Note: the PDK is modified. The flow below ran on IHP SG13G2 with a modified .lib file, in which the cells' delays, pin capacitances and power were randomly rescaled. The results are therefore not those of the original IHP SG13G2. The other PDK files (.lef, .gds, wire RC) are unchanged.

## src/rtl/div_unit.sv

```systemverilog
// Iterative radix-2 restoring divider: DIV (signed quotient) / REMU (unsigned remainder).
// Optional DIV_ZERO_FAST_EN: divide-by-zero and signed overflow skip straight to DONE at accept.
module div_unit #(
   parameter int          XLEN   = 32,
   parameter int          ROB_W  = 4,
   parameter logic [3:0]  OP_DIV = 4'h8
) (
   input  logic             clk,
   input  logic             reset,
   input  logic             valid_in,
   input  logic [3:0]       ALU_op,
   input  logic [XLEN-1:0]  rs1,
   input  logic [XLEN-1:0]  rs2,
   input  logic [ROB_W-1:0] ROB_entry,
   input  logic             flush,
   output logic             ready,
   output logic             result_valid,
   output logic [XLEN-1:0]  result,
   output logic [ROB_W-1:0] result_ROB_entry,
   input  logic             result_ack
);

   localparam int CNT_W = $clog2(XLEN);
   localparam logic [XLEN-1:0] INT_MIN = {1'b1, {(XLEN-1){1'b0}}};

   typedef enum logic [1:0] {S_IDLE, S_BUSY, S_DONE} state_t;

   function automatic logic [XLEN-1:0] f_neg(input logic [XLEN-1:0] v);
      return ~v + {{(XLEN-1){1'b0}}, 1'b1};
   endfunction

   state_t            r_state;
   logic              r_ready;
   logic              r_valid;
   logic [XLEN-1:0]   r_result;
   logic [ROB_W-1:0]  r_tag;
   logic              r_is_div;
   logic              r_neg_q;
   logic              r_special;
   logic [XLEN-1:0]   r_spec_val;
   logic [XLEN-1:0]   r_rem;
   logic [XLEN-1:0]   r_quo;
   logic [XLEN-1:0]   r_dvs;
   logic [CNT_W-1:0]  r_cnt;

   logic              w_is_div;
   logic              w_s1;
   logic              w_s2;
   logic [XLEN-1:0]   w_mag1;
   logic [XLEN-1:0]   w_mag2;
   logic              w_zero;
   logic              w_ovf;
   logic              w_special;
   logic [XLEN-1:0]   w_spec_val;
   logic [XLEN:0]     w_rem_sh;
   logic [XLEN:0]     w_diff;
   logic              w_sub_ok;
   logic [XLEN-1:0]   w_rem_nx;
   logic [XLEN-1:0]   w_quo_nx;
   logic [XLEN-1:0]   w_fin;

   // Operand conditioning at issue; any op other than DIV behaves as REMU
   assign w_is_div   = (ALU_op == OP_DIV);
   assign w_s1       = w_is_div & rs1[XLEN-1];
   assign w_s2       = w_is_div & rs2[XLEN-1];
   assign w_mag1     = w_s1 ? f_neg(rs1) : rs1;
   assign w_mag2     = w_s2 ? f_neg(rs2) : rs2;
   assign w_zero     = (rs2 == '0);
   assign w_ovf      = w_is_div & (rs1 == INT_MIN) & (rs2 == '1);
   assign w_special  = w_zero | w_ovf;
   assign w_spec_val = w_zero ? (w_is_div ? '1 : rs1) : INT_MIN;

   // One restoring step: {rem,quo} << 1, trial subtract, keep if non-negative
   assign w_rem_sh = {r_rem, r_quo[XLEN-1]};
   assign w_diff   = w_rem_sh - {1'b0, r_dvs};
   assign w_sub_ok = ~w_diff[XLEN];
   assign w_rem_nx = w_sub_ok ? w_diff[XLEN-1:0] : w_rem_sh[XLEN-1:0];
   assign w_quo_nx = {r_quo[XLEN-2:0], w_sub_ok};

   assign w_fin = r_special ? r_spec_val :
                  r_is_div  ? (r_neg_q ? f_neg(w_quo_nx) : w_quo_nx) :
                              w_rem_nx;

   always_ff @(posedge clk) begin
      if (reset) begin
         r_state    <= S_IDLE;
         r_ready    <= 1'b1;
         r_valid    <= 1'b0;
         r_result   <= '0;
         r_tag      <= '0;
         r_is_div   <= 1'b0;
         r_neg_q    <= 1'b0;
         r_special  <= 1'b0;
         r_spec_val <= '0;
         r_rem      <= '0;
         r_quo      <= '0;
         r_dvs      <= '0;
         r_cnt      <= '0;
      end else if (flush) begin
         r_state  <= S_IDLE;
         r_ready  <= 1'b1;
         r_valid  <= 1'b0;
         r_result <= '0;
      end else begin
         case (r_state)
            S_IDLE: begin
               if (valid_in && r_ready) begin
                  r_tag      <= ROB_entry;
                  r_is_div   <= w_is_div;
                  r_neg_q    <= w_s1 ^ w_s2;
                  r_special  <= w_special;
                  r_spec_val <= w_spec_val;
                  r_rem      <= '0;
                  r_quo      <= w_mag1;
                  r_dvs      <= w_mag2;
                  r_cnt      <= CNT_W'(XLEN-1);
                  r_ready    <= 1'b0;
`ifdef DIV_ZERO_FAST_EN
                  if (w_special) begin
                     r_state  <= S_DONE;
                     r_valid  <= 1'b1;
                     r_result <= w_spec_val;
                  end else begin
                     r_state  <= S_BUSY;
                  end
`else
                  r_state    <= S_BUSY;
`endif
               end
            end
            S_BUSY: begin
               r_rem <= w_rem_nx;
               r_quo <= w_quo_nx;
               if (r_cnt == '0) begin
                  r_state  <= S_DONE;
                  r_valid  <= 1'b1;
                  r_result <= w_fin;
               end else begin
                  r_cnt <= r_cnt - 1'b1;
               end
            end
            S_DONE: begin
               if (result_ack) begin
                  r_state <= S_IDLE;
                  r_valid <= 1'b0;
                  r_ready <= 1'b1;
               end
            end
            default: begin
               r_state <= S_IDLE;
               r_ready <= 1'b1;
               r_valid <= 1'b0;
            end
         endcase
      end
   end

   assign ready            = r_ready;
   assign result_valid     = r_valid;
   assign result           = r_result;
   assign result_ROB_entry = r_tag;

endmodule

```

## config.mk

```make
export PLATFORM = ihp-sg13g2
export DESIGN_NAME = div_unit
export DESIGN_NICKNAME = d
export VERILOG_FILES = /design/src/rtl/div_unit.sv
export SDC_FILE = /design/constraint.sdc
export NUM_CORES = 1
export LEC_CHECK = 0
export BUFFER_PORTS_ARGS = -buffer_cell sg13g2_buf_1
export CAP_MARGIN = 20
export CORE_ASPECT_RATIO = 0.75
export CORE_MARGIN = 20
export CORE_UTILIZATION = 26
export DETAILED_ROUTE_END_ITERATION = 8
export GPL_TIMING_DRIVEN = 0
export HOLD_SLACK_MARGIN = 0.05
export LIB_FILES = /design/modified/sg13g2_stdcell_typ_1p20V_25C.lib
export SLEW_MARGIN = 0
export SYNTH_ARGS = -nofsm -noshare
export SYNTH_HDL_FRONTEND = slang
export SYNTH_SLANG_ARGS = --single-unit
```

## constraint.sdc

```tcl
create_clock -name clk -period 2.7 [get_ports clk]
set_input_delay 0.27 -clock clk [delete_from_list [all_inputs] [get_ports clk]]
set_output_delay 0.27 -clock clk [all_outputs]
set_load 0.02 [all_outputs]
```

## ihp-sg13g2_excerpts/config.mk

```make
# Excerpt of ihp-sg13g2/config.mk
# The design's config.mk overrides what is set with ?=.
export DONT_USE_CELLS += \
sg13g2_lgcp_1 \
sg13g2_sighold \
sg13g2_slgcp_1 \
sg13g2_dfrbp_2
export IO_PLACER_V ?= Metal2
export IO_PLACER_H ?= Metal3
export CORE_MARGIN ?= 17.5
export PLACE_DENSITY ?= 0.65
export MIN_ROUTING_LAYER    ?= Metal2
export MAX_ROUTING_LAYER    ?= Metal5
```

## ihp-sg13g2_excerpts/tech.lef

```lef
# Excerpt of ihp-sg13g2/lef/sg13g2_tech.lef
LAYER Metal2
  TYPE ROUTING ;
  DIRECTION VERTICAL ;
  PITCH 0.48 ;
  WIDTH 0.20 ;
END Metal2
LAYER Metal3
  TYPE ROUTING ;
  DIRECTION HORIZONTAL ;
  PITCH 0.42 ;
  WIDTH 0.20 ;
END Metal3
LAYER Metal4
  TYPE ROUTING ;
  DIRECTION VERTICAL ;
  PITCH 0.48 ;
  WIDTH 0.20 ;
END Metal4
LAYER Metal5
  TYPE ROUTING ;
  DIRECTION HORIZONTAL ;
  PITCH 0.42 ;
  WIDTH 0.20 ;
END Metal5
# Excerpt of ihp-sg13g2/lef/sg13g2_stdcell.lef
SITE CoreSite
  CLASS CORE ;
  SIZE 0.48 BY 3.78 ;
END CoreSite
```

## ihp-sg13g2_excerpts/setRC.tcl

```tcl
# Excerpt of ihp-sg13g2/setRC.tcl
# Resistance in kohm and capacitance in pF, per um of wire. Final timing uses extracted values instead.
set_layer_rc -layer Metal2 -resistance 2.53519E-03 -capacitance 1.69121E-04
set_layer_rc -layer Metal3 -resistance 1.54329E-03 -capacitance 1.82832E-04
set_layer_rc -layer Metal4 -resistance 6.31424E-04 -capacitance 1.66454E-04
set_layer_rc -layer Metal5 -resistance 6.84051E-04 -capacitance 8.57431E-05
set_wire_rc -signal -resistance 2.07259E-03 -capacitance 1.73072E-04
set_wire_rc -clock -resistance 2.48603E-03 -capacitance 1.44812E-04
```

## ihp-sg13g2_excerpts/modified/cells.lib

```liberty
/* Modified .lib (not the original IHP SG13G2 values) */
/* Excerpt of the modified library that the flow read. It holds, for a selection of cell families,
   the type with the most instances after synthesis of run 1. Some cells of the worst setup path
   after synthesis of run 1 are included. Delay tables are given for some arcs of that path, cut to
   the rows and columns near its slews and loads. Of an arc's conditions, only those that set its
   delay on the path are kept. The other tables are samples, cut to their first index points. Other
   cells, attributes and tables are omitted. */
/* /design/modified/sg13g2_stdcell_typ_1p20V_25C.lib (modified) */
library (sg13g2_stdcell_typ_1p20V_25C) {
  delay_model : table_lookup;
  capacitive_load_unit (1,pf);
  leakage_power_unit : "1pW";
  time_unit : "1ns";
  voltage_unit : "1V";
  nom_voltage : 1.2;
  power_lut_template (POWER_7x7ds1) {
    variable_1 : input_transition_time;
    variable_2 : total_output_net_capacitance;
  }
  lu_table_template (TIMING_DELAY_7x7ds1) {
    variable_1 : input_net_transition;
    variable_2 : total_output_net_capacitance;
  }
  power_lut_template (passive_POWER_7x1ds1) {
    variable_1 : input_transition_time;
  }
  cell (sg13g2_a21oi_1) {
    area : 9.072;
    cell_leakage_power : 50.3699;
    pin (Y) {
      direction : "output";
      function : "!((A1*A2)+B1)";
      internal_power () {
        related_pin : "B1";
        rise_power (POWER_7x7ds1) {
          index_1 ("0.0186, 0.0966, 0.174");
          index_2 ("0.001, 0.0234");
          values ( \
            "0.00176382, 0.00211574", \
            "0.00171707, 0.00192001", \
            "0.00183819, 0.0018598" \
          );
        }
      }
    }
    pin (A1) {
      direction : "input";
      capacitance : 0.00319476;
    }
    pin (A2) {
      direction : "input";
      capacitance : 0.00323246;
    }
    pin (B1) {
      direction : "input";
      capacitance : 0.00305099;
    }
  }
  cell (sg13g2_a221oi_1) {
    area : 14.5152;
    pin (Y) {
      direction : "output";
      function : "!((A1*A2)+(B1*B2)+C1)";
      timing () {
        related_pin : "A2";
        timing_sense : negative_unate;
        timing_type : combinational;
        when : "(A1 * B1 * !B2 * !C1)";
        cell_rise (TIMING_DELAY_7x7ds1) {
          index_1 ("0.0186, 0.0966, 0.174");
          index_2 ("0.001, 0.0234");
          values ( \
            "0.115062, 0.308731", \
            "0.144421, 0.339309", \
            "0.164366, 0.362025" \
          );
        }
      }
    }
    pin (A1) {
      direction : "input";
      capacitance : 0.00314454;
    }
    pin (A2) {
      direction : "input";
      capacitance : 0.00318262;
    }
    pin (B1) {
      direction : "input";
      capacitance : 0.0031;
    }
    pin (B2) {
      direction : "input";
      capacitance : 0.00320183;
    }
    pin (C1) {
      direction : "input";
      capacitance : 0.00302725;
    }
  }
  cell (sg13g2_and2_1) {
    area : 9.072;
    cell_leakage_power : 50.9157;
    pin (X) {
      direction : "output";
      function : "(A*B)";
      timing () {
        related_pin : "A";
        timing_sense : positive_unate;
        timing_type : combinational;
        cell_rise (TIMING_DELAY_7x7ds1) {
          index_1 ("0.0186, 0.0966, 0.174");
          index_2 ("0.001, 0.0234, 0.039");
          values ( \
            "0.0669605, 0.136433, 0.180573", \
            "0.0994721, 0.169927, 0.213991", \
            "0.120807, 0.192097, 0.236388" \
          );
        }
      }
    }
    pin (A) {
      direction : "input";
      capacitance : 0.00233916;
    }
    pin (B) {
      direction : "input";
      capacitance : 0.00233323;
    }
  }
  cell (sg13g2_buf_1) {
    area : 7.2576;
    cell_leakage_power : 45.23;
    pin (X) {
      direction : "output";
      function : "A";
    }
    pin (A) {
      direction : "input";
      capacitance : 0.00217285;
    }
  }
  cell (sg13g2_buf_4) {
    area : 14.5152;
    pin (X) {
      direction : "output";
      function : "A";
      timing () {
        related_pin : "A";
        timing_sense : positive_unate;
        timing_type : combinational;
        cell_rise (TIMING_DELAY_7x7ds1) {
          index_1 ("0.0186, 0.0966, 0.174, 0.3294");
          index_2 ("0.001, 0.0936, 0.156");
          values ( \
            "0.0616505, 0.127431, 0.16573", \
            "0.0979289, 0.164738, 0.202838", \
            "0.1236, 0.192561, 0.230513", \
            "0.161834, 0.235463, 0.272455" \
          );
        }
      }
    }
    pin (A) {
      direction : "input";
      capacitance : 0.00355406;
    }
  }
  cell (sg13g2_dfrbpq_1) {
    area : 48.9888;
    cell_leakage_power : 199.101;
    pin (Q) {
      direction : "output";
      function : "IQ";
      timing () {
        related_pin : "CLK";
        timing_sense : non_unate;
        timing_type : rising_edge;
        cell_rise (TIMING_DELAY_7x7ds1) {
          index_1 ("0.0186, 0.0966");
          index_2 ("0.001, 0.0234, 0.039");
          values ( \
            "0.189138, 0.268083, 0.320495", \
            "0.234598, 0.314239, 0.366792" \
          );
        }
      }
    }
    pin (CLK) {
      direction : "input";
      capacitance : 0.00243732;
      internal_power () {
        rise_power (passive_POWER_7x1ds1) {
          index_1 ("0.0186, 0.0966, 0.174");
          values ( \
            "0.00806416, 0.00778216, 0.00780144" \
          );
        }
      }
    }
    pin (D) {
      direction : "input";
      capacitance : 0.00124927;
    }
    pin (RESET_B) {
      direction : "input";
      capacitance : 0.00447626;
    }
    ff (IQ,IQN) {
      clear : "RESET_B'";
      clocked_on : "CLK";
      next_state : "D";
    }
  }
  cell (sg13g2_inv_1) {
    area : 5.4432;
    cell_leakage_power : 32.1316;
    pin (Y) {
      direction : "output";
      function : "!(A)";
      timing () {
        related_pin : "A";
        timing_sense : negative_unate;
        timing_type : combinational;
        cell_rise (TIMING_DELAY_7x7ds1) {
          index_1 ("0.0186, 0.0966, 0.174");
          index_2 ("0.001, 0.0234, 0.039");
          values ( \
            "0.0164518, 0.0679175, 0.10251", \
            "0.0318667, 0.101903, 0.137874", \
            "0.0395674, 0.128824, 0.16899" \
          );
        }
      }
    }
    pin (A) {
      direction : "input";
      capacitance : 0.0025807;
    }
  }
  cell (sg13g2_mux2_1) {
    area : 18.144;
    cell_leakage_power : 140.413;
    pin (X) {
      direction : "output";
      function : "(!S*A0)+(S*A1)";
      timing () {
        related_pin : "A0";
        timing_sense : positive_unate;
        timing_type : combinational;
        cell_rise (TIMING_DELAY_7x7ds1) {
          index_1 ("0.0186, 0.0966");
          index_2 ("0.001, 0.0234, 0.039");
          values ( \
            "0.0660981, 0.125182, 0.16232", \
            "0.0958103, 0.155173, 0.192392" \
          );
        }
      }
    }
    pin (A0) {
      direction : "input";
      capacitance : 0.00339227;
    }
    pin (A1) {
      direction : "input";
      capacitance : 0.00351922;
    }
    pin (S) {
      direction : "input";
      capacitance : 0.00616138;
    }
  }
  cell (sg13g2_nand2_1) {
    area : 7.2576;
    cell_leakage_power : 47.1224;
    pin (Y) {
      direction : "output";
      function : "!(A*B)";
    }
    pin (A) {
      direction : "input";
      capacitance : 0.00256848;
    }
    pin (B) {
      direction : "input";
      capacitance : 0.00265053;
    }
  }
  cell (sg13g2_nand2b_1) {
    area : 9.072;
    pin (Y) {
      direction : "output";
      function : "!(!A_N*B)";
      timing () {
        related_pin : "B";
        timing_sense : negative_unate;
        timing_type : combinational;
        cell_fall (TIMING_DELAY_7x7ds1) {
          index_1 ("0.0186, 0.0966");
          index_2 ("0.001, 0.0234, 0.039");
          values ( \
            "0.03142, 0.10998, 0.163063", \
            "0.0507704, 0.139412, 0.193263" \
          );
        }
      }
    }
    pin (A_N) {
      direction : "input";
      capacitance : 0.00199554;
    }
    pin (B) {
      direction : "input";
      capacitance : 0.00269258;
    }
  }
  cell (sg13g2_nor2_1) {
    area : 7.2576;
    cell_leakage_power : 31.5109;
    pin (Y) {
      direction : "output";
      function : "!(A+B)";
      timing () {
        related_pin : "A";
        timing_sense : negative_unate;
        timing_type : combinational;
        cell_rise (TIMING_DELAY_7x7ds1) {
          index_1 ("0.0186, 0.0966, 0.174");
          index_2 ("0.001, 0.0234");
          values ( \
            "0.0360752, 0.148709", \
            "0.0564251, 0.175474", \
            "0.0674825, 0.198829" \
          );
        }
      }
      internal_power () {
        related_pin : "B";
        rise_power (POWER_7x7ds1) {
          index_1 ("0.0186, 0.0966");
          index_2 ("0.001, 0.0234, 0.039");
          values ( \
            "0.00122381, 0.00145271, 0.00145408", \
            "0.0011781, 0.00131394, 0.0013334" \
          );
        }
      }
    }
    pin (A) {
      direction : "input";
      capacitance : 0.00270621;
    }
    pin (B) {
      direction : "input";
      capacitance : 0.00259796;
    }
  }
  cell (sg13g2_o21ai_1) {
    area : 9.072;
    cell_leakage_power : 93.7136;
    pin (Y) {
      direction : "output";
      function : "!((A1+A2)*B1)";
      timing () {
        related_pin : "A1";
        timing_sense : negative_unate;
        timing_type : combinational;
        cell_rise (TIMING_DELAY_7x7ds1) {
          index_1 ("0.0186, 0.0966");
          index_2 ("0.001, 0.0234, 0.039");
          values ( \
            "0.0721888, 0.241517, 0.357463", \
            "0.102976, 0.276515, 0.392766" \
          );
        }
      }
    }
    pin (A1) {
      direction : "input";
      capacitance : 0.0030344;
    }
    pin (A2) {
      direction : "input";
      capacitance : 0.00300654;
    }
    pin (B1) {
      direction : "input";
      capacitance : 0.00288867;
    }
  }
  cell (sg13g2_or2_1) {
    area : 9.072;
    cell_leakage_power : 51.7028;
    pin (X) {
      direction : "output";
      function : "(A+B)";
      timing () {
        related_pin : "A";
        timing_sense : positive_unate;
        timing_type : combinational;
        cell_fall (TIMING_DELAY_7x7ds1) {
          index_1 ("0.0186, 0.0966");
          index_2 ("0.001, 0.0234");
          values ( \
            "0.0723281, 0.122753", \
            "0.0952286, 0.146295" \
          );
        }
      }
    }
    pin (A) {
      direction : "input";
      capacitance : 0.00222187;
    }
    pin (B) {
      direction : "input";
      capacitance : 0.00206741;
    }
  }
  cell (sg13g2_tiehi) {
    area : 7.2576;
    cell_leakage_power : 39.4849;
    pin (L_HI) {
      direction : "output";
      function : "1";
    }
  }
  cell (sg13g2_xnor2_1) {
    area : 14.5152;
    cell_leakage_power : 101.279;
    pin (Y) {
      direction : "output";
      function : "!(A^B)";
      timing () {
        related_pin : "B";
        timing_sense : positive_unate;
        timing_type : combinational;
        when : "A";
        cell_rise (TIMING_DELAY_7x7ds1) {
          index_1 ("0.0186, 0.0966, 0.174");
          index_2 ("0.001, 0.0234, 0.039");
          values ( \
            "0.0816863, 0.161875, 0.213245", \
            "0.120397, 0.202394, 0.254242", \
            "0.146015, 0.229085, 0.28118" \
          );
        }
      }
    }
    pin (A) {
      direction : "input";
      capacitance : 0.00584666;
    }
    pin (B) {
      direction : "input";
      capacitance : 0.00529184;
    }
  }
}
```

The following results are with the modified .lib, not the original.
After elaboration in Yosys (flattened, before gate mapping) --
Index checks and enable logic that the tools add are counted.
Word-level totals: flip-flop bits (word level) 176, input bits 77, output and inout port bits 38, logic and storage cells 78
Operators by class: $add $sub $neg 5, equal/unequal tests 9, muxes and demuxes 25, bitwise gates (word level) 13, reductions and logical operators 13
Operators by type and width (number):
- two-way mux 32 bit | 10
- case mux 32 bit (2 select lines) | 2
- adder 32 x 1 -> 32 bit, second input constant | 3
- NOT 32 bit | 3
- == test 32 bit, second input constant | 2
- subtractor 33 x 32 -> 33 bit | 1
- logical NOT 32 bit | 1
- AND reduction 3 bit | 5
- two-way mux 5 bit | 2
- case mux 5 bit (2 select lines) | 1
- != test 2 bit, second input constant | 4
- two-way mux 2 bit | 3
- case mux 1 bit (3 select lines) | 2
- case mux 2 bit (3 select lines) | 1
- logical NOT 5 bit | 1
- subtractor 5 x 1 -> 5 bit, second input constant | 1
- AND 1 bit | 4
- == test 4 bit, second input constant | 1
- two-way mux 1 bit | 4
- NOT 1 bit | 4
- AND reduction 4 bit | 1
- == test 2 x 1 -> 1 bit, second input constant | 1
- == test 2 bit, second input constant | 1
- logical NOT 2 bit | 1
- 6 further kinds | 6

Depth between registers and ports, before layout --
Gate-level depths: netlist of run 1.
word-level depth 7, depth in mapped cells 18, mapped depth without buffers 12

Worst setup path after synthesis of run 1 --
OpenSTA, ideal clock, no wires.
kind reg2reg, start register r_dvs[2], end register r_result[17], in the netlist result[17], setup time 0.166 ns, arrival 1.901 ns, data required time 2.534 ns, path slack 0.633 ns, stages on the path, launching flop included 18, buffers on the path 5, clock period less this slack 2.067 ns, cells stage by stage dfrbpq_1 nand2b_1 o21ai_1 a22oi_1 a221oi_1 buf_4 or2_2 buf_8 a221oi_1 buf_4 or4_1 buf_4 or2_1 buf_4 o21ai_1 xnor2_1 o21ai_1 a221oi_1
On the way: longest elaborated chain between the ends 7, elaborated cells between the ends (all ways) 8, those cells by class add/sub (2); mux (4); bitwise (2)
RTL lines:
- start: declaration | line 43 | logic [XLEN-1:0] r_dvs;
- start signal: assignment | line 115 | r_dvs <= w_mag2;
- subtractor 33 x 32 -> 33 bit * | line 75 | assign w_diff = w_rem_sh - {1'b0, r_dvs};
- NOT 1 bit | line 76 | assign w_sub_ok = ~w_diff[XLEN];
- NOT 32 bit | line 29 | return ~v + {{(XLEN-1){1'b0}}, 1'b1};
- adder 32 x 1 -> 32 bit | line 29
- two-way mux 32 bit | line 81 | r_is_div ? (r_neg_q ? f_neg(w_quo_nx) : w_quo_nx) :
- two-way mux 32 bit * | line 81
- two-way mux 32 bit * | line 80 | assign w_fin = r_special ? r_spec_val :
- end signal: assignment | line 137 | r_result <= w_fin;
- end: declaration | line 35 | logic [XLEN-1:0] r_result;
Every way passes the cells marked *; elsewhere a longest branch is shown, timed or not. A chain may end at the register's enable or synchronous reset.

Worst setup path after layout of run 1 --
start register r_rem[6], end register r_result[10], in the netlist result[10]
On the way: longest elaborated chain between the ends 7, elaborated cells between the ends (all ways) 8, those cells by class add/sub (2); mux (4); bitwise (2)
RTL lines:
- start: declaration | line 41 | logic [XLEN-1:0] r_rem;
- start signal: assignment | line 132 | r_rem <= w_rem_nx;
- subtractor 33 x 32 -> 33 bit * | line 75
- NOT 1 bit | line 76
- NOT 32 bit | line 29
- adder 32 x 1 -> 32 bit | line 29
- two-way mux 32 bit | line 81
- two-way mux 32 bit * | line 81
- two-way mux 32 bit * | line 80
Marked as above.

Cells and area after synthesis of run 1, for the excerpt's cell types --
Cells by type:
- nor2_1 | number 209, total area 1516.8 um^2
- a21oi_1 | number 191, total area 1732.8 um^2
- dfrbpq_1 | number 176, total area 8622.0 um^2
- o21ai_1 | number 163, total area 1478.7 um^2
- nand2_1 | number 136, total area 987.0 um^2
- buf_1 | number 120, total area 870.9 um^2
- xnor2_1 | number 103, total area 1495.1 um^2
- inv_1 | number 75, total area 408.2 um^2
- nand2b_1 | number 50, total area 453.6 um^2
- a221oi_1 | number 48, total area 696.7 um^2
- and2_1 | number 20, total area 181.4 um^2
- mux2_1 | number 15, total area 272.2 um^2
- or2_1 | number 15, total area 136.1 um^2
- buf_4 | number 6, total area 87.1 um^2
- tiehi | number 1, total area 7.3 um^2
- other types (22) | number 319, total area 3606.0 um^2
- all cells | number 1647, total area 22552.0 um^2

Slew, load and delay along the worst setup path after synthesis of run 1 --
OpenSTA, ideal clock, no wires.
Start of the path: kind reg2reg, clock arrival at the launching flip-flop 0.0000 ns
Arcs:
- dfrbpq_1 | pins CLK->Q, edges rise->rise, input transition 0.0000 ns, fanout 5, load capacitance 0.0172 pF, cell delay 0.2352 ns, arrival at the output 0.2352 ns
- nand2b_1 | pins B->Y, edges rise->fall, input transition 0.0960 ns, fanout 1, load capacitance 0.0030 pF, cell delay 0.0583 ns, arrival at the output 0.2936 ns
- o21ai_1 | pins A1->Y, edges fall->rise, input transition 0.0332 ns, fanout 4, load capacitance 0.0129 pF, cell delay 0.1686 ns, arrival at the output 0.4621 ns
- a22oi_1 | pins A2->Y, edges rise->fall, input transition 0.1753 ns, fanout 2, load capacitance 0.0056 pF, cell delay 0.1194 ns, arrival at the output 0.5815 ns
- a221oi_1 | pins B1->Y, edges fall->rise, input transition 0.0783 ns, fanout 1, load capacitance 0.0037 pF, cell delay 0.1362 ns, arrival at the output 0.7176 ns
- buf_4 | pins A->X, edges rise->rise, input transition 0.1126 ns, fanout 9, load capacitance 0.0282 pF, cell delay 0.1230 ns, arrival at the output 0.8407 ns
- or2_2 | pins A->X, edges rise->rise, input transition 0.0421 ns, fanout 1, load capacitance 0.0084 pF, cell delay 0.0707 ns, arrival at the output 0.9114 ns
- buf_8 | pins A->X, edges rise->rise, input transition 0.0252 ns, fanout 5, load capacitance 0.0155 pF, cell delay 0.0564 ns, arrival at the output 0.9677 ns
- a221oi_1 | pins B2->Y, edges rise->fall, input transition 0.0188 ns, fanout 1, load capacitance 0.0034 pF, cell delay 0.0583 ns, arrival at the output 1.0260 ns
- buf_4 | pins A->X, edges fall->fall, input transition 0.0698 ns, fanout 5, load capacitance 0.0160 pF, cell delay 0.0848 ns, arrival at the output 1.1108 ns
- or4_1 | pins C->X, edges fall->fall, input transition 0.0252 ns, fanout 1, load capacitance 0.0034 pF, cell delay 0.1386 ns, arrival at the output 1.2495 ns
- buf_4 | pins A->X, edges fall->fall, input transition 0.0338 ns, fanout 10, load capacitance 0.0271 pF, cell delay 0.0764 ns, arrival at the output 1.3259 ns
- or2_1 | pins A->X, edges fall->fall, input transition 0.0311 ns, fanout 1, load capacitance 0.0034 pF, cell delay 0.0814 ns, arrival at the output 1.4074 ns
- buf_4 | pins A->X, edges fall->fall, input transition 0.0237 ns, fanout 6, load capacitance 0.0163 pF, cell delay 0.0657 ns, arrival at the output 1.4730 ns
- o21ai_1 | pins A2->Y, edges fall->rise, input transition 0.0241 ns, fanout 1, load capacitance 0.0053 pF, cell delay 0.0983 ns, arrival at the output 1.5714 ns
- xnor2_1 | pins B->Y, edges rise->rise, input transition 0.0967 ns, fanout 1, load capacitance 0.0032 pF, cell delay 0.1284 ns, arrival at the output 1.6998 ns
- o21ai_1 | pins A2->Y, edges rise->fall, input transition 0.0828 ns, fanout 1, load capacitance 0.0031 pF, cell delay 0.0738 ns, arrival at the output 1.7736 ns
- a221oi_1 | pins A2->Y, edges fall->rise, input transition 0.0460 ns, fanout 1, load capacitance 0.0012 pF, cell delay 0.1275 ns, arrival at the output 1.9010 ns
End of the path: arrival 1.9010 ns, data required time 2.5340 ns, path slack 0.6329 ns

The following results are with the modified .lib, not the original.
==> flow_summary.json, run 1 <==
{
  "relSlewSlack_pct": 75.5,
  "netlist_area_um2": 22600,
  "synth_area_leaders": "dfrbpq_1 38%, a21oi_1 7.7%, nor2_1 6.7%",
  "fin_ws_ns": 0.119,
  "area_growth_pct": 22.8,
  "drv_fanout": 1,
  "ff2ff_path_depth": 19,
  "r2r_end": "result[10]",
  "worst-path-max-fanout": 8,
  "cp-startpoint": "r_rem[6]",
  "htreeDepth": 5,
  "grt_pass1_wl_um": 99500,
  "layout_common_cells": "318 x buf_1, 209 x nor2_1, 191 x a21oi_1",
  "cts.sinks": 176,
  "drt_iter0_drc": 972,
  "hold_path.class": "in -> reg",
  "gp_congestion": 0.483,
  "r2r_setup_slack_ns": 0.12,
  "firstDrtPassIters": 5,
  "taps": 0,
  "worstSetupEndpointType": "register",
  "stdcell_area_um2": 27700,
  "grt_overflow": 0,
  "drive_gt1_share_pct": 4.77,
  "cts_root_buffer": "buf_16",
  "dpl.hpwl_um": 56700,
  "required_ns": 2.80,
  "path_depth": 19,
  "fp.dieW_um": 380,
  "drc": 0,
  "wl_metal3_um": 30400,
  "finClkSkew_ns": 0.00937,
  "path_buf_inv": 7,
  "fin_crit_sh_pct": 95.6,
  "critPathKind": "reg -> reg",
  "cts_buffer_depth": 3,
  "wl_per_cell_um": 32.7,
  "pre_cts_slack_ns": -0.143,
  "setup_violations": 0,
  "cap_violations": 0,
  "cp_cell_sequence": "buf_2 > nand2b_2 > a221oi_1 > o21ai_1 > a221oi_1 > buf_4 > buf_2 > or2_2 > buf_8 > a221oi_1 > buf_4 > or4_1 > buf_4 > buf_2 > o21ai_1 > xnor2_1 > mux2_1 > o21ai_1 > nor2b_1",
  "critPathLaunchType": "register",
  "violations": "max-fanout violations",
  "postCtsHoldBufs": 0,
  "wl_metal4_um": 4990,
  "crit_slowest_cell": "o21ai_1",
  "wl_metal2_um": 32800,
  "grt_max_degree": 17,
  "worstMarginPinSlew_ns": 0.615,
  "clk_pin_slew_ns": 0.02,
  "port_buffers": 107,
  "die-height_um": 295,
  "mostFrequentLayoutCell": "buf_1",
  "synth.top_cell.area_share_pct": 38.2,
  "multiInputGateArea_um2": 12300,
  "cp_data_arrival_time_ns": 2.69,
  "fin_nets": 2159,
  "fill_cells": 5607,
  "num_rows": 66,
  "yosys_warnings": 1,
  "stdcell_count": 2096,
  "grt.total_usage_pct": 7.89,
  "seq_area_um2": 8620,
  "io_pins": 115,
  "powerDensity_nw_per_um2": 211,
  "max_stage_delay_ns": 0.27,
  "start_util_pct": 26.6,
  "reg2reg_from": "r_rem[6]",
  "numCtsBuffers": 49,
  "antenna_found_initial": 0,
  "ys_seq_area_share_pct": 38.2,
  "die_area_um2": 112000,
  "ant_nets": 0,
  "path_delay_family": "compound AO/OA/AOI/OAI gates",
  "synth_top_area_cell": "dfrbpq_1",
  "status": "complete, but fails checks",
  "coreArea_um2": 84800,
  "diodes": 0,
  "viasPerCell": 6.35,
  "finalHoldViolations": 0,
  "endpoint": "result[10]",
  "cts_tree": "built",
  "ys_types": 37,
  "avgSynthCellArea_um2": 13.7,
  "peakVddDrop_uv": 6960,
  "period_needed_ns": 2.58,
  "clk_latency_ns": 0.25,
  "ys_ff_latch": 176,
  "grt_pass1_vias": 13000,
  "fmax_ghz": 0.387,
  "leakage_nw": 2430,
  "dpl-instance-area_um2": 25200,
  "dpl.cell_count": 2018,
  "min_from": "ROB_entry[1]",
  "vias": 13300,
  "syn_inst": 1647,
  "slew_viol_final": 0,
  "routed_wl_um": 68500
}
-- stage by stage --
stage,power [mW],hold slack (ns),TNS (ns),utilization (%)
floorplan,3.16,0.305,0,-
global placement,3.38,0.317,0,29.0
detailed placement,3.44,0.318,-0.747,29.8
CTS,5.82,0.152,0,32.5
global route,6.05,0.154,-0.0331,32.7
finish,5.83,0.183,0,32.7
-- cells in the mapped netlist --
library cell,number
nor2_1,209
a21oi_1,191
dfrbpq_1,176
o21ai_1,163
nand2_1,136
buf_1,120
xnor2_1,103
inv_1,75
nor3_1,58
nand2b_1,50
a221oi_1,48
xor2_1,35
nor2b_1,33
nand3_1,28
a22oi_1,27
nand4_1,26
nor4_1,23
and2_1,20
a21o_1,16
buf_2,15
mux2_1,15
or2_1,15
or3_1,14
or4_1,9
nand3b_1,7
and4_1,6
buf_4,6
and3_1,5
nor4_2,5
buf_8,4
nor2b_2,2
nor3_2,2
a21oi_2,1
inv_2,1
nor2_2,1
or2_2,1
tiehi,1
-- cell type report --
cell class / instances / share of cell area [%]
multi-input cells: 1249 / 44.5
flip-flops and latches: 176 / 31.1
clock buffers: 49 / 8.03
repair buffers: 209 / 5.56
tie cells: 176 / 4.61
plain buffers: 145 / 4.31
inverters: 76 / 1.50
clock inverters: 16 / 0.315
-- logic make-up (layout without fill, tap and decap cells) --
group                     after synthesis  after routing  share of synthesized area [%]
DFF                                   176            176                           38.2
other                                   1            176                         0.0322
xor gates and xnor gates              138            138                           8.88
muxes                                  15             15                           1.21
AOI/OAI and AO/OA                     446            446                           19.6
and+or+nand+nor                       650            650                           24.9
buffers and inverters                 221            495                           7.11
-- how the worst min path moves through the flow --
stage / endpoint / cells after the start
after global routing: result_ROB_entry[0] / 3
after floorplan: r_spec_val[4] / 2
after CTS: result_ROB_entry[1] / 3
after global placement: r_spec_val[0] / 2
after detailed placement: result[30] / 2
final: result_ROB_entry[1] / 3
-- sequential cells by signal (all words and copies together) (netlist names), 2 cells and up --
signal	cells
r_quo	32
r_state	2
result	32
result_ROB_entry	4
r_cnt	5
r_rem	32
r_spec_val	32
r_dvs	32
-- layer usage --
metal / track usage (%) / share of wire, % / up-vias
Metal1: - / - / 6491
Metal2: 18.6 / 48 / 6097
Metal3: 12.9 / 44 / 689
Metal4: 0.643 / 7.3 / 27
Metal5: 0.0547 / 0.44 / -
-- worst register-to-register path, delay by kind of cell, from the launching register on --
family	cells	stage delay [ns]
AO/OA/AOI/OAI	6	0.89
flip-flops	1	0.19
buffers and inverters	7	0.67
XOR/XNOR	1	0.10
multiplexers	1	0.11
AND/OR/NAND/NOR	4	0.49
-- where the power goes --
group          switching (mW)  internal [mW]
Combinational           0.554          0.195
Clock                    1.02           1.35
Sequential             0.0391           2.67
Total                    1.61           4.21
-- timing repair --
action	in CTS	in global routing
setup buffers	3	10
pin swaps	4	13
setup endpoints to repair	14	19
gates cloned	0	0
gates resized for setup	4	6
Note: power is estimated with default switching activity, not from simulation.
==> run 2: changes to the inputs <==
- CELL_PAD_IN_SITES_DETAIL_PLACEMENT: not set -> 0
- CELL_PAD_IN_SITES_GLOBAL_PLACEMENT: not set -> 1
- PLACE_DENSITY_LB_ADDON: not set -> 0.1
The following results are with the modified .lib, not the original.
==> run 2 against run 1 <==
Against the previous run:
- the run still ends with max-fanout violations unresolved
- first-iteration DRC count fell by 51%
- final area rose by 0.72%
- maximum frequency rose by 1.2%
- final cell count rose by 0.81%
- count of clock-buffer cells in the layout did not move
- clock power barely moved
- non-clock buffer count rose by 17
- die area did not move
- via count fell by 4.9%
- critical endpoint is now r_quo[31]
- largest power group unchanged
==> flow_summary.json, run 2 (synthesized netlist as in run 1, its figures left out) <==
{
  "status": "complete, but fails checks",
  "violations": "max-fanout violations",
  "min_from": "ROB_entry[2]",
  "hold_path.class": "in -> reg",
  "coreArea_um2": 84800,
  "viasPerCell": 5.99,
  "stdcell_count": 2113,
  "start_util_pct": 26.6,
  "cap_violations": 0,
  "cts_buffer_depth": 3,
  "grt_pass1_wl_um": 109000,
  "critPathKind": "in -> reg",
  "fin_util_pct": 32.9,
  "leakage_nw": 2390,
  "r2r_end": "result[9]",
  "peakVddDrop_uv": 2900,
  "setup_violations": 0,
  "cts_tree": "built",
  "gp_congestion": 0.471,
  "ant_nets": 0,
  "cp_data_arrival_time_ns": 2.66,
  "grt_pass1_vias": 13200,
  "clk_pin_slew_ns": 0.02,
  "crit_top_cell": "or4_1",
  "worst-path-max-fanout": 6,
  "critPathLaunchType": "input pin",
  "setup_tns_ns": 0,
  "relSlewSlack_pct": 70.7,
  "grt.total_usage_pct": 9.03,
  "io_pins": 115,
  "fin_crit_sh_pct": 94.5,
  "routed_wl_um": 77800,
  "port_buffers": 107,
  "fmax_ghz": 0.392,
  "worstMarginPinSlew_ns": 0.735,
  "dpl.hpwl_um": 64800,
  "drv_fanout": 1,
  "finalHoldViolations": 0,
  "firstDrtPassIters": 4,
  "crit_slowest_cell": "nor3_1",
  "diodes": 0,
  "max_stage_delay_ns": 0.35,
  "worstSetupEndpointType": "register",
  "powerDensity_nw_per_um2": 211,
  "slew_viol_final": 0,
  "cp_cell_sequence": "buf_2 > nor4_1 > and4_1 > nand4_1 > or3_1 > buf_1 > nand2b_1 > or4_1 > or4_1 > nor3_1 > o21ai_1 > a221oi_1 > a21oi_1 > nor2_1",
  "layout_common_cells": "330 x buf_1, 209 x nor2_1, 190 x a21oi_1",
  "fill_cells": 5803,
  "drive_gt1_share_pct": 5.30,
  "period_needed_ns": 2.55,
  "required_ns": 2.80,
  "pre_cts_slack_ns": -0.403,
  "wl_per_cell_um": 36.8,
  "numCtsBuffers": 49,
  "hold_path_end": "result_ROB_entry[2]",
  "num_rows": 66,
  "reg2reg_from": "r_rem[19]",
  "antenna_found_initial": 0,
  "drt_iter0_drc": 472,
  "htreeDepth": 5,
  "grt_overflow": 0,
  "die-height_um": 295,
  "r2r_setup_slack_ns": 0.21,
  "clk_latency_ns": 0.26,
  "drc": 0,
  "cts_root_buffer": "buf_16",
  "taps": 0,
  "fin_nets": 2176,
  "fp.dieW_um": 380,
  "die_area_um2": 112000,
  "hold_depth": 3,
  "finClkSkew_ns": 0.00581,
  "cts.sinks": 176,
  "ff2ff_path_depth": 17,
  "vias": 12700,
  "fin_ws_ns": 0.149,
  "area_growth_pct": 23.7,
  "postCtsHoldBufs": 0,
  "rsz0062_at_grt": "no",
  "dpl.cell_count": 2018,
  "mostFrequentLayoutCell": "buf_1",
  "grt_max_degree": 17
}
-- run 2: metal layers --
metal | routed length [um] | GRT usage [%]
Metal2 | 35400 | 18.4
Metal3 | 41300 | 17.7
Metal4 | 1110 | 0.0342
Metal5 | 24 | 0
-- run 2: final cells by class --
cell class	count	area [um2]	share of cell area, %
inverters	76	417	1.50
clock inverters	16	87.1	0.312
tie cells	176	1280	4.58
clock buffers	49	2220	7.97
repair buffers	226	1700	6.08
plain buffers	145	1200	4.29
multi-input cells	1249	12400	44.3
flip-flops and latches	176	8630	30.9
-- run 2: metrics by stage --
step	power (mW)	hold WS, ns	cell area, um2
floorplan	3.16	0.305	23800
global placement	3.44	0.315	24600
detailed placement	3.48	0.319	25200
CTS	5.93	0.125	27700
global route	6.16	0.142	27900
finish	5.89	0.174	27900
-- run 2: worst max path at each step --
stage,start,to
floorplan,r_dvs[2],result[17]
global placement,r_dvs[2],result[22]
detailed placement,r_dvs[2],result[22]
CTS,r_dvs[2],result[0]
global route,r_dvs[20],result[9]
finish,rs1[0],r_quo[31]
-- run 2: worst max-delay path: cells and delay by family --
kind,cells,cell delay (ns)
AND/OR/NAND/NOR,9,1.74
AO/OA/AOI/OAI,3,0.44
buffers and inverters,2,0.20
-- run 2: where the power goes --
group | switching (mW) | internal, mW
Combinational | 0.582 | 0.201
Sequential | 0.0385 | 2.67
Clock | 1.05 | 1.35
Total | 1.67 | 4.22
-- run 2: what timing repair did --
item	in CTS	in global routing
pin swaps	8	16
endpoints found under the setup margin	37	58
cloned	0	0
resized for setup	5	17
setup buffers	10	20
==> run 3: changes to the inputs <==
- CELL_PAD_IN_SITES_DETAIL_PLACEMENT: 0 -> not set
- CELL_PAD_IN_SITES_GLOBAL_PLACEMENT: 1 -> not set
- PLACE_DENSITY_LB_ADDON: 0.1 -> not set
- clock period: 2.7 -> 2.1 ns (I/O delays scaled with it)
The following results are with the modified .lib, not the original.
==> run 3 against run 2 <==
Against the previous run:
- the flow finishes with violations (max-fanout violations, negative setup slack)
- first-iteration DRC count is 140% higher
- register-to-register slack worse by 0.50 ns
- flip-flop and latch count unchanged
- critical path type is now reg -> reg
- die area is the same
- combinational power rose by 44%
- critical endpoint is now result[10]
- worst hold slack got worse by 0.049 ns
==> flow_summary.json, run 3 (synthesized netlist as in run 1, its figures left out) <==
{
  "status": "complete, but fails checks",
  "violations": "max-fanout violations, negative setup slack",
  "start_util_pct": 26.6,
  "relSlewSlack_pct": 78.1,
  "fmax_ghz": 0.419,
  "period_needed_ns": 2.39,
  "whs_ns": 0.125,
  "die_area_um2": 112000,
  "grt_pass1_wl_um": 103000,
  "drv_fanout": 1,
  "cts_tree": "built",
  "firstDrtPassIters": 5,
  "antenna_found_initial": 0,
  "taps": 0,
  "grt_pass1_vias": 13500,
  "wl_per_cell_um": 32.2,
  "clk_pin_slew_ns": 0.02,
  "drive_gt1_share_pct": 11.4,
  "mostFrequentLayoutCell": "buf_1",
  "numCtsBuffers": 49,
  "stdcell_area_um2": 29700,
  "powerDensity_nw_per_um2": 258,
  "peakVddDrop_uv": 4570,
  "fill_cells": 5459,
  "cts.sinks": 176,
  "ant_nets": 0,
  "critPathLaunchType": "register",
  "cts_buffer_depth": 3,
  "rsz0062_at_grt": "yes",
  "viasPerCell": 6.31,
  "grt.total_usage_pct": 8.15,
  "coreArea_um2": 84800,
  "routed_wl_um": 71900,
  "switchingPower_mw": 2.16,
  "drt_iter0_drc": 1128,
  "finalHoldViolations": 0,
  "hold_depth": 3,
  "gp_congestion": 0.483,
  "grt_overflow": 0,
  "port_buffers": 107,
  "worst-path-max-fanout": 5,
  "clk_latency_ns": 0.25,
  "fin_nets": 2291,
  "slew_viol_final": 0,
  "hold_path_end": "result_ROB_entry[1]",
  "pre_cts_slack_ns": -0.743,
  "switching_share_pct": 28.2,
  "fin_crit_sh_pct": 114,
  "cap_violations": 0,
  "clkPwrFrac_pct": 39.8,
  "reg2reg_from": "r_rem[11]",
  "dpl-instance-area_um2": 25200,
  "htreeDepth": 5,
  "finalPower_mw": 7.66,
  "grt_max_degree": 17,
  "cp_data_arrival_time_ns": 2.49,
  "die-height_um": 295,
  "drc": 0,
  "critPathKind": "reg -> reg",
  "diodes": 0,
  "internal_power_mw": 5.50,
  "setup_violations": 56,
  "finClkSkew_ns": 0.00840,
  "io_pins": 115,
  "min_from": "ROB_entry[1]",
  "hold_path.class": "in -> reg",
  "fp.dieW_um": 380,
  "power.sequential.fraction_pct": 45.5,
  "worstMarginPinSlew_ns": 0.550,
  "leakage_nw": 2360,
  "p_comb_share_pct": 14.7,
  "r2r_setup_slack_ns": -0.29,
  "cts_root_buffer": "buf_16",
  "layout_common_cells": "409 x buf_1, 195 x nor2_1, 176 x tiehi",
  "r2r_end": "result[10]",
  "dpl.hpwl_um": 56700,
  "num_rows": 66,
  "worstSetupEndpointType": "register",
  "ff2ff_path_depth": 16,
  "vias": 14100,
  "fin_ws_ns": -0.287,
  "area_growth_pct": 31.8,
  "required_ns": 2.20
}
run 3: cell types whose count changed in the layout (fill, tap and decap cells not counted), moves of 15 or more:
cell and delta:
a21oi_2 +30, buf_8 +16, buf_1 +79, a21oi_1 -30
nand2_2 +15, dfrbpq_1 -16, nand2_1 -15, dfrbpq_2 +16
run 3: power groups by stage:
stage	logic, mW	clock network, mW	registers, mW
4_1_cts	1.03	3.08	3.49
6_report	1.13	3.05	3.49
2_1_floorplan	0.569	0	3.49
3_5_place_dp	0.921	0	3.50
5_1_grt	1.23	3.22	3.50
3_3_place_gp	0.858	0	3.49
run 3: routing by layer:
| metal | track usage [%] | share of wire [%] | up-vias | routed length, um |
|---|---|---|---|---|
| Metal5 | 0.103 | 0.55 | - | 398 |
| Metal4 | 0.859 | 7.9 | 29 | 5710 |
| Metal2 | 19.3 | 48 | 6491 | 34600 |
| Metal1 | - | - | 6771 | - |
| Metal3 | 13.0 | 43 | 777 | 31200 |
run 3: area by class of cell:
cell class / instances / area (um2) / share of cell area (%)
Multi-Input combinational cell: 1249 / 12800 / 43.1
Clock inverter: 16 / 87.1 / 0.293
Inverter: 76 / 421 / 1.42
Clock buffer: 49 / 2220 / 7.48
Buffer: 133 / 1190 / 3.99
Tie cell: 176 / 1280 / 4.30
Sequential cell: 176 / 8650 / 29.1
Timing Repair Buffer: 353 / 3070 / 10.3
run 3: worst max-delay path by stage:
stage          startpoint         end  slack, ns  cells past startpoint
2_1_floorplan    r_dvs[2]  result[17]       0.03                     17
3_3_place_gp     r_dvs[2]  result[22]      -0.39                     13
3_5_place_dp     r_dvs[2]  result[12]      -0.74                     17
4_1_cts          r_dvs[7]  result[10]      -0.24                     18
5_1_grt         r_dvs[23]  result[10]      -0.39                     15
6_report        r_rem[11]  result[10]      -0.29                     16
run 3: stage by stage:
step	cells	utilization, %	setup TNS [ns]
after floorplan	1822	-	0
after global placement	1929	29.0	-18.15
after detailed placement	2018	29.8	-41.08
after CTS	2182	34.2	-4.88
after global routing	2228	35.1	-15.79
final	2228	35.1	-7.41
run 3: critical path: stages (launching register included):
cell	delay, ns
dfrbpq_1	0.27
nand2b_2	0.14
o21ai_1	0.17
nor4_2	0.08
buf_1	0.07
a21o_1	0.14
nor4_2	0.12
a221oi_1	0.10
buf_4	0.09
or4_1	0.16
buf_8	0.08
buf_16	0.06
o21ai_1	0.11
xnor2_1	0.10
mux2_1	0.11
o21ai_1	0.30
nor2b_1	0.14
run 3: what timing repair did:
action | 4_1_cts | 5_1_grt
pin swaps | 96 | 92
setup buffers | 107 | 55
resized for setup | 116 | 79
hold buffers | 0 | 0
endpoints found under the setup margin | 92 | 98
